==> src/rtl/m_phase_strobe_gen_if.sv <==
// m_phase_strobe_gen_if: request, control and phase-strobe bundle for the phase strobe generator
interface m_phase_strobe_gen_if #(
  parameter int PHASES = 11,
  parameter int DWW    = 4
);
  logic              req;
  logic [DWW-1:0]    dwell;
  logic              hold;
  logic              abort;
  logic [PHASES-1:0] ph;
  logic              busy;
  logic              ack;
  logic [3:0]        phn;
  modport master (output req, dwell, hold, abort, input ph, busy, ack, phn);
  modport slave  (input req, dwell, hold, abort, output ph, busy, ack, phn);
endinterface

==> src/rtl/m_phase_strobe_gen.sv <==
// m_phase_strobe_gen: expands one start request into PHASES one-hot strobes with programmable dwell and REQ/ACK completion
module m_phase_strobe_gen #(
  parameter int PHASES = 11,
  parameter int DWW    = 4
) (
  input  logic              clk,
  input  logic              resetl,
  m_phase_strobe_gen_if.slave bus
);
  typedef enum logic [1:0] {IDLE, RUN, DONE} state_t;
  state_t            state;
  logic [DWW-1:0]    cnt;
  logic [PHASES-1:0] ph;
  logic              busy;
  logic              ack;
  logic [3:0]        phn;
  // sequencer: phase walk, dwell countdown, abort/hold handling and completion handshake
  always_ff @(posedge clk or negedge resetl)
    if (!resetl) begin
      state <= IDLE;
      cnt   <= '0;
      ph    <= '0;
      busy  <= 1'b0;
      ack   <= 1'b0;
      phn   <= '0;
    end else
      case (state)
        IDLE:
          if (bus.req) begin
            state <= RUN;
            ph    <= PHASES'(1);
            phn   <= '0;
            busy  <= 1'b1;
            cnt   <= bus.dwell;
          end
        RUN:
          if (bus.abort) begin
            state <= IDLE;
            ph    <= '0;
            busy  <= 1'b0;
            phn   <= '0;
            cnt   <= '0;
          end else if (!bus.hold) begin
            if (cnt != '0)
              cnt <= cnt - 1'b1;
            else if (phn != 4'(PHASES-1)) begin
              ph  <= ph << 1;
              phn <= phn + 4'd1;
              cnt <= bus.dwell;
            end else begin
              state <= DONE;
              ph    <= '0;
              busy  <= 1'b0;
              ack   <= 1'b1;
              phn   <= '0;
            end
          end
        DONE:
          if (!bus.req) begin
            state <= IDLE;
            ack   <= 1'b0;
          end
        default: state <= IDLE;
      endcase
  assign bus.ph   = ph;
  assign bus.busy = busy;
  assign bus.ack  = ack;
  assign bus.phn  = phn;
endmodule

==> src/flat_wrapper.sv <==
// flat-port wrapper written by rule: the top's interface ports become plain ports
module m_phase_strobe_gen_flat 
#(
  parameter int PHASES = 11,
  parameter int DWW    = 4
)
  (clk, resetl, bus_req, bus_dwell, bus_hold, bus_abort, bus_ph, bus_busy, bus_ack, bus_phn);
  m_phase_strobe_gen_if #(.PHASES(PHASES), .DWW(DWW)) bus_i ();
  input  logic clk;
  input  logic resetl;
  input wire logic [$bits(bus_i.req)-1:0] bus_req;
  input wire logic [$bits(bus_i.dwell)-1:0] bus_dwell;
  input wire logic [$bits(bus_i.hold)-1:0] bus_hold;
  input wire logic [$bits(bus_i.abort)-1:0] bus_abort;
  output wire logic [$bits(bus_i.ph)-1:0] bus_ph;
  output wire logic [$bits(bus_i.busy)-1:0] bus_busy;
  output wire logic [$bits(bus_i.ack)-1:0] bus_ack;
  output wire logic [$bits(bus_i.phn)-1:0] bus_phn;
  assign bus_i.req = bus_req;
  assign bus_i.dwell = bus_dwell;
  assign bus_i.hold = bus_hold;
  assign bus_i.abort = bus_abort;
  assign bus_ph = bus_i.ph;
  assign bus_busy = bus_i.busy;
  assign bus_ack = bus_i.ack;
  assign bus_phn = bus_i.phn;
  m_phase_strobe_gen #(.PHASES(PHASES), .DWW(DWW)) u_core (.clk(clk), .resetl(resetl), .bus(bus_i));
endmodule
==> config.mk <==
export PLATFORM = asap7
export DESIGN_NAME = m_phase_strobe_gen_flat
export DESIGN_NICKNAME = d
export VERILOG_FILES = /design/src/rtl/m_phase_strobe_gen_if.sv /design/src/rtl/m_phase_strobe_gen.sv /design/src/flat_wrapper.sv
export SDC_FILE = /design/constraint.sdc
export NUM_CORES = 1
export LEC_CHECK = 0
export BUFFER_PORTS_ARGS = -buffer_cell BUFx2_ASAP7_75t_R
export CAP_MARGIN = 20
export CORE_MARGIN = 1.5
export CORE_UTILIZATION = 28
export CORNER = BC
export DETAILED_ROUTE_END_ITERATION = 10
export PLACE_DENSITY_LB_ADDON = 0.2
export SLEW_MARGIN = 20
export SYNTH_ARGS = -nofsm -noshare
export SYNTH_HDL_FRONTEND = slang
export SYNTH_SLANG_ARGS = --single-unit
==> constraint.sdc <==
# times in ps, capacitances in fF
create_clock -name clk -period 230 [get_ports clk]
set_input_delay 46 -clock clk [delete_from_list [all_inputs] [get_ports clk]]
set_output_delay 46 -clock clk [all_outputs]
set_load 0.5 [all_outputs]
==> results of run 1 <==
synthesized netlist by cell type:
library cell and number:
DFFASRHQNx1 23, INVx1 22, AO21x1 15, OAI22x1 12, OA21x2 8, NAND2x1 7, NOR2x1 5, OR3x1 5
OA211x2 4, AND2x2 3, AND3x1 3, BUFx3 3, AND4x1 2, OAI21x1 2, OR4x1 2, OR5x1 2
AND4x2 1, AND5x1 1, AO221x1 1, AOI22x1 1, BUFx4f 1, BUFx6f 1, INVx2 1, INVx6 1
OR2x2 1, OR4x2 1, TIEHIx1 1
kinds of logic (layout without fill, tap and decap cells):
logic type      count (synthesis)  count (layout)  synth area share, %
compound gates                 43              43                 26.5
simple gates                   33              33                 16.8
buf+inv                        29              56                 9.04
flops                          23              23                 47.4
other cells                     1              23                0.238
path summary, 6_finish.rpt:
kind | start | end | slack [ps]
setup / recovery | u_core.state[1] | u_core.bus.ph[4] | 25
hold / removal | resetl | u_core.cnt[1] | 12
setup reg to reg | u_core.state[1] | u_core.bus.ph[4] | 25
hold reg to reg | u_core.bus.ph[0] | u_core.bus.ph[1] | 37
max in group asynchronous | resetl | u_core.bus.ph[2] | 193
min in group clk | bus_dwell[1] | u_core.cnt[1] | 20
per-layer routing:
metal,vias to the layer above,part of all wire (%)
M5,0,2.2
M3,51,48
M7,-,0
M2,747,42
M4,11,7.9
M6,0,0
M1,522,-
power by group:
part | leakage, nW | total, W | switching (W) | internal [W]
Combinational | 6.97 | 0.000283 | 0.000145 | 0.000138
Clock | 0.359 | 0.0000958 | 0.0000484 | 0.0000474
Sequential | 2.45 | 0.000198 | 0.0000443 | 0.000154
Total | 9.79 | 0.000577 | 0.000238 | 0.000339
stage by stage:
step / cell area (sq um) / instances / utilization (%) / worst slack [ps]
after global routing: 23.1 / 236 / 36.6 / 17.3
after global placement: 22.6 / 232 / 35.9 / 30.4
after floorplan: 19.3 / 151 / - / 45.3
after CTS: 23.1 / 236 / 36.6 / 25.5
final: 23.1 / 236 / 36.6 / 24.5
after detailed placement: 22.6 / 232 / 35.9 / 30.8
state kept, by name, summed over array words and instances, names as in the netlist:
name,count
u_core.bus.ph,11
u_core.bus.ack,1
u_core.bus.phn,4
u_core.cnt,4
u_core.state,2
u_core.bus.busy,1
layout make-up:
cell class,count,area (sq um)
multi-input cells,76,7.96
fillers,323,39.9
flip-flops and latches,23,8.72
inverters,24,1.14
well taps,58,1.69
tie cells,23,1.01
repair buffers,28,2.08
clock buffers,4,0.452
worst max-delay path: cells and delay by family (launching register included):
kind	cells	cell delay, ps
AO/OA/AOI/OAI	1	13
AND/OR/NAND/NOR	2	78
flip-flops	1	56
buffers and inverters	2	42
==> metrics.yaml, run 1 <==
cts.sink_count: 23
drc_errors: 0
relSlewSlack_pct: 73.6
areaGrowthSynthToFinish_pct: 25.4
cts_hold_buf: 0
die_h_um: 11.1
hold_viol: 0
cts_root_buffer: "BUFx2"
critPathMaxFanout: 10
finalSetupViolations: 0
clock_latency_ps: 37
ys_types: 27
report.final.slew_viol_count: 0
drt_iter0_markers: 40
power_density_nw_per_um2: 25000
cts_tree: "done"
ff2ff_path_depth: 5
wl_per_cell_um: 1.51
track_usage_pct: 3.73
clock.fmax_ghz: 4.87
start_util_pct: 29.2
hpwl_um: 280
yosysWarnings: 1
cp-start-kind: "flop"
status: "finished clean"
gr-usage-m3_pct: 7.19
cap_violations: 0
htreeDepth: 1
drive_gt1_share_pct: 29.2
cts_resized: 0
routed-wl-m3_um: 171
busiest_layer: "M2"
cts-buffers-inserted: 3
synth_cells: 129
vias: 1331
numPortBuffers: 25
hold_ws_ps: 11.9
p_leak_nw: 9.79
dieWidth_um: 11.1
rsz0062_at_grt: "no"
clk_pin_slew_ps: 31
final_common_cell: "BUFx2"
ir_worst_vdd_mv: 4.42
worstMarginPinSlew_ps: 84.6
routabilityCongestion: 0.484
critical_path_class: "reg -> reg"
ios: 26
finalSetupTns_ps: 0
synth_area_leader_cell: "DFFASRHQNx1"
synth_area_leaders: "DFFASRHQNx1, OAI22x1, AO21x1"
use_m4_pct: 1.76
die_area_sq_um: 123
slowest_delay_ps: 56
synth_seq_cells: 23
grt_overflow: 0
grt_util_m2_pct: 8.07
cp_cell_sequence: "INVx1 > OR3x1 > OR4x1 > BUFx3 > OAI22x1"
grt_pass1_wl_um: 600
drt.antenna.violating_nets: 0
syn_area_per_cell_sq_um: 0.143
cp.required_ps: 253
antenna-diode-count: 0
min_path_type: "in -> async"
arrival_ps: 228
p_total_w: 0.000577
routed_wl_um: 356
dr_wl_m4_um: 28
rows: 29
layout_common_cells: "BUFx2, DFFASRHQNx1, TIEHIx1"
avgViaCountPerCell: 5.64
synth-seq-area-share_pct: 47.4
synth.top_cell.area_share_pct: 47.4
finalCriticalPeriod_ps: 205
fin_worst_skew_ps: 3.66
endpoint_kind: "flop"
cts_max_path_buffers: 2
grt_max_degree: 24
synth.cell_area_sq_um: 18.4
crit_slowest_cell: "DFFASRHQNx1"
core_area_sq_um: 63.0
post-cts-setup-buffers: 0
final_nets: 188
dr.pass1.iters: 2
wl_m2_um: 148
period_share_pct: 89.3
grt_pass1_vias: 1263
(Power assumes the default switching activity.)
==> run 2, diff against run 1 <==
--- a/config.mk
+++ b/config.mk
@@ -11,4 +11,5 @@
 export CORE_UTILIZATION = 28
 export CORNER = BC
+export CTS_BUF_LIST = BUFx4_ASAP7_75t_R
 export DETAILED_ROUTE_END_ITERATION = 10
 export PLACE_DENSITY_LB_ADDON = 0.2
==> constraint.sdc (replaced) <==
# times in ps, capacitances in fF
create_clock -name clk -period 230 [get_ports clk]
set_input_delay 11.5 -clock clk [delete_from_list [all_inputs] [get_ports clk]]
set_output_delay 11.5 -clock clk [all_outputs]
set_load 0.5 [all_outputs]
==> run 2 against run 1 <==
Compared with the run above: die area stayed put; clock-buffer cell count is 1 lower; clock power is 15% lower; flip-flop and latch count stayed put; total power is 1.6% lower; critical endpoint is now u_core.bus.ph[5]; hold slack worse by 9.4 ps.
==> metrics.yaml, run 2 (synthesized netlist as in run 1, its figures left out) <==
hold_viol: 0  # unchanged
dieWidth_um: 11.1  # unchanged
die_h_um: 11.1  # unchanged
endpoint_kind: "flop"
dr_wl_m4_um: 16  # -43%
grt_pass1_vias: 1316  # +4.2%
n_fill_cell: 326  # +0.93%
report.final.slew_viol_count: 0  # unchanged
cp.required_ps: 256  # +4 ps
avgViaCountPerCell: 5.49  # -2.7%
final_nets: 197  # +4.8%
worst_slack_ps: 27.1  # +2.52 ps
multi_input_area_sq_um: 7.96  # unchanged
crit_slowest_cell: "DFFASRHQNx1"
grt_pass1_wl_um: 613  # +2.2%
cts_root_buffer: "BUFx4"
rows: 29  # unchanged
antenna-diode-count: 0  # unchanged
hpwl_um: 286  # +2.2%
post-cts-setup-buffers: 0  # unchanged
rsz0062_at_grt: "no"
wl_per_cell_um: 1.51  # -0.16%
seq_area_sq_um: 8.72  # unchanged
layout_common_cells: "BUFx2, DFFASRHQNx1, TIEHIx1"
finalCriticalPeriod_ps: 203  # -2.52 ps
final_area_sq_um: 23.6  # +2.5%
wl_m2_um: 170  # +15%
fin_worst_skew_ps: 1.86  # -1.80 ps
start_util_pct: 29.2  # unchanged
worstHoldStart: "bus_dwell[0]"
slowest_delay_ps: 54  # -2 ps
grt_max_degree: 24  # unchanged
vias: 1345  # +1.1%
period_share_pct: 88.2  # -1.1 points
core_area_sq_um: 63.0  # unchanged
ios: 26  # unchanged
cts_tree: "done"
critPathMaxFanout: 10  # unchanged
status: "finished clean"
track_usage_pct: 3.78  # +0.051 points
finalSetupTns_ps: 0  # unchanged
cts_max_path_buffers: 2  # unchanged
cts_hold_buf: 9  # +9
numPortBuffers: 25  # unchanged
die_area_sq_um: 123  # unchanged
arrival_ps: 229  # about the same
drive_gt1_share_pct: 32.6  # +3.4 points
largestRegisters: "u_core.bus.ph x11, u_core.bus.phn x4, u_core.cnt x4"
clock_latency_ps: 40  # +3 ps
clock.fmax_ghz: 4.93  # +1.2%
min_path_type: "in -> reg"
dp_slack_ps: 30.3  # -0.529 ps
ir_worst_vdd_mv: 4.69  # +6.0%
finalSetupViolations: 0  # unchanged
worstMarginPinSlew_ps: 77.5  # -7.09 ps
power_density_nw_per_um2: 24000  # -4.0%
htreeDepth: 1  # unchanged
drt.antenna.violating_nets: 0  # unchanged
timing.rr.start: "u_core.state[1]"
routed-wl-m3_um: 169  # -1.2%
worst-path-buf-inv: 2  # unchanged
clk_pin_slew_ps: 19  # -11 ps
p_leak_nw: 10.1  # +3.1%
critical_path_class: "reg -> reg"
largest_register: "u_core.bus.ph"
cts_resized: 0  # unchanged
cap_violations: 0  # unchanged
drt_iter0_markers: 68  # +70%
cts.sink_count: 23  # unchanged
critPathTopFamily: "simple AND/OR/NAND/NOR gates"
relSlewSlack_pct: 75.8  # +2.2 points
p_total_w: 0.000568  # -1.6%
grt_overflow: 0  # unchanged
drc_errors: 0  # unchanged
dr.pass1.iters: 3  # +1
routabilityCongestion: 0.484  # about the same
largest_register_ffs: 11  # unchanged
maxUsedRoutingLayer: "M5"
cp-startpoint: "u_core.state[1]"
cp-start-kind: "flop"
final_common_cell: "BUFx2"
areaGrowthSynthToFinish_pct: 28.5
cp_cell_sequence: "INVx1 > OR3x1 > OR4x1 > BUFx3 > OAI22x1"
place_area_sq_um: 22.6  # unchanged
cts-buffers-inserted: 3  # unchanged
routed_wl_um: 369  # +3.7%
run 2: cell type report:
type	count	share of cell area (%)
Clock buffer	3	1.30
Clock inverter	1	0.247
Inverter	24	4.81
Multi-Input combinational cell	76	33.7
Sequential cell	23	36.9
Tap cell	58	7.16
Tie cell	23	4.26
Timing Repair Buffer	37	11.6
run 2: tightest hold or removal path, stage by stage:
cell	delay [ps]
BUFx2	11
AO221x1	17
OA21x2	16
run 2: where the power goes:
part / switching, W / total, W / internal, W
logic: 0.000147 / 0.000288 / 0.000141
registers: 0.0000441 / 0.000198 / 0.000154
clock network: 0.0000483 / 0.0000813 / 0.0000330
total: 0.000239 / 0.000568 / 0.000328
run 2: layer usage:
layer / vias to the layer above / GRT usage, %
M1: 540 / -
M2: 758 / 8.62
M3: 36 / 7.14
M4: 11 / 1.37
M5: 0 / 1.32
M6: 0 / 0
M7: - / 0
run 2: through the flow:
stage | instances | util [%] | hold slack, ps
5_1_grt | 245 | 37.5 | 1.41
4_1_cts | 245 | 37.5 | 2.09
2_1_floorplan | 151 | - | -5.40
3_5_place_dp | 232 | 35.9 | 24.8
3_3_place_gp | 232 | 35.9 | 24.2
6_report | 245 | 37.5 | 2.52
run 2: final timing paths:
path                                          to  slack, ps  cells past startpoint
worst max register to register  u_core.bus.ph[5]         27                      5
min in group asynchronous         u_core.bus.ack          3                      3
worst min-delay path               u_core.cnt[0]          3                      3
worst max-delay path            u_core.bus.ph[5]         27                      5
max in group asynchronous       u_core.bus.ph[5]        210                      3
worst min register to register  u_core.bus.ph[1]         38                      1
==> run 3, diff against run 2 <==
Settings changed: CORE_MARGIN 1.5 to 0.5, CORE_UTILIZATION 28 to 25, REMOVE_ABC_BUFFERS set to 1.
==> run 3 against run 2 <==
Compared with the run above: critical path depth is the same; setup slack better by 3.3 ps; die area down 26%; clock skew is 0.26 ps higher; clock power is 2.8% lower.
==> metrics.yaml, run 3 (synthesized netlist as in run 1, its figures left out) <==
hold_viol: 0  # unchanged
multi_input_area_sq_um: 7.96  # unchanged
crit_cells: 5  # unchanged
period_share_pct: 86.8  # -1.5 points
wl_per_cell_um: 1.40  # -7.0%
critPathTopFamily: "flip-flops"
power_density_nw_per_um2: 23900  # -0.56%
grt_pass1_vias: 1277  # -3.0%
areaGrowthSynthToFinish_pct: 29.6
drive_gt1_share_pct: 33.0  # +0.36 points
worstMarginPinSlew_ps: 75.9  # -1.68 ps
clock_latency_ps: 39  # about the same
slowest_delay_ps: 71  # +17 ps
ir_worst_vdd_mv: 5.06  # +8.0%
cap_violations: 0  # unchanged
finalSetupViolations: 0  # unchanged
worst-path-buf-inv: 1  # -1
dieWidth_um: 9.58  # -14%
drt_iter0_markers: 35  # -49%
routed_wl_um: 350  # -5.1%
fin_util_pct: 33.4  # -4.1 points
final_nets: 198  # +0.51%
dr.pass1.iters: 3  # unchanged
switching_share_pct: 41.9  # -0.23 points
rows: 31  # +6.9%
crit_slowest_cell: "DFFASRHQNx1"
ios: 26  # unchanged
drt.antenna.violating_nets: 0  # unchanged
cp-start-kind: "flop"
routabilityCongestion: 0.516  # +6.6%
largest_register: "u_core.bus.ph"
cts-buffers-inserted: 3  # unchanged
critPathMaxFanout: 8  # -2
endpoint_kind: "flop"
hpwl_um: 277  # -3.4%
largestRegisters: "u_core.bus.ph x11, u_core.bus.phn x4, u_core.cnt x4"
largest_register_ffs: 11  # unchanged
fin_worst_skew_ps: 2.12  # +0.259 ps
avgViaCountPerCell: 5.44  # -0.91%
cts_root_buffer: "BUFx4"
report.final.slew_viol_count: 0  # unchanged
switching_power_w: 0.000239  # -0.25%
n_fill_cell: 369  # +13%
core_area_sq_um: 71.4  # +13%
layout_common_cells: "BUFx2, DFFASRHQNx1, TIEHIx1"
cts.sink_count: 23  # unchanged
seqPwrFrac_pct: 35.1  # about the same
finalCriticalPeriod_ps: 200  # -3.34 ps
ff2ff_path_depth: 5  # unchanged
arrival_ps: 227  # -2 ps
cts_max_path_buffers: 2  # unchanged
die_area_sq_um: 91.7  # -26%
grt_pass1_wl_um: 576  # -6.0%
cts_tree: "done"
grt_max_degree: 24  # unchanged
vias: 1360  # +1.1%
numPortBuffers: 25  # unchanged
start_util_pct: 25.7  # -3.4 points
htreeDepth: 1  # unchanged
critical_path_class: "reg -> reg"
p_leak_nw: 10.2  # +1.1%
clock.fmax_ghz: 5.01  # +1.7%
track_usage_pct: 4.93  # +1.1 points
grt_overflow: 0  # unchanged
clock_power_share_pct: 13.9  # -0.4 points
final_common_cell: "BUFx2"
drc_errors: 0  # unchanged
clk_pin_slew_ps: 19  # about the same
min_path_type: "in -> async"
cp_cell_sequence: "INVx6 > OR4x1 > OR4x2 > OA211x2 > OAI22x1"
relSlewSlack_pct: 76.3  # +0.53 points
cp.required_ps: 258  # about the same
p_comb_share_pct: 51.0  # +0.3 points
die_h_um: 9.58  # -14%
rsz0062_at_grt: "no"
antenna-diode-count: 0  # unchanged
finalSetupTns_ps: 0  # unchanged
p_int_w: 0.000331  # +0.70%
seq_area_sq_um: 8.72  # unchanged
status: "finished clean"
## run 3: cell types whose count changed in the layout (fill, tap and decap cells not counted)
cell | previous run | this run
BUFx3 | 3 | 4
## run 3: final timing paths
path,start,slack (ps),end
max in group asynchronous,resetl,210,u_core.bus.phn[1]
min in group clk,bus_dwell[0],4,u_core.cnt[0]
setup reg to reg,u_core.bus.phn[0],30,u_core.cnt[1]
hold / removal,resetl,2,u_core.bus.ph[3]
setup / recovery,u_core.bus.phn[0],30,u_core.cnt[1]
hold reg to reg,u_core.bus.ph[0],39,u_core.bus.ph[1]
## run 3: layout make-up
type,instances,area share (%)
Clock inverter,1,0.245
Tap cell,62,7.59
Clock buffer,3,1.29
Timing Repair Buffer,38,11.9
Tie cell,23,4.22
Inverter,24,4.77
Multi-Input combinational cell,76,33.4
Sequential cell,23,36.6
## run 3: power groups by stage
stage                     Sequential [W]  Clock (W)  Combinational, W
after floorplan                 0.000196          0          0.000232
after global placement          0.000203          0          0.000285
after detailed placement        0.000203          0          0.000286
after CTS                       0.000200  0.0000825          0.000292
after global routing            0.000203  0.0000855          0.000303
final                           0.000200  0.0000790          0.000291
## run 3: timing repair
item                                   CTS  global route
endpoints found under the hold margin   27             0
hold buffers                             9             0
resized for setup                        0             0
setup buffers                            0             0
## run 3: worst register-to-register path: stages (launching register included)
cell,delay (ps)
DFFASRHQNx1,71
INVx6,10
OR4x1,28
OR4x2,38
OA211x2,30
OAI22x1,11
## run 3: layer usage
metal | GRT usage (%) | wire, um | vias up
M5 | 1.05 | 6 | 0
M4 | 1.38 | 27 | 11
M6 | 0 | 0 | 0
M2 | 10.7 | 134 | 739
M3 | 10.6 | 181 | 68
M1 | - | - | 542
M7 | 0 | 0 | -
## run 3: through the flow
stage	total power [W]	hold WS [ps]	cells	cell area, sq um	setup WS [ps]
2_1_floorplan	0.000428	-5.40	146	18.8	18.8
3_3_place_gp	0.000487	23.9	237	22.8	35.7
3_5_place_dp	0.000490	24.8	237	22.8	32.8
4_1_cts	0.000575	3.45	250	23.8	31.3
5_1_grt	0.000592	0.548	250	23.8	26.8
6_report	0.000569	2.38	250	23.8	30.4
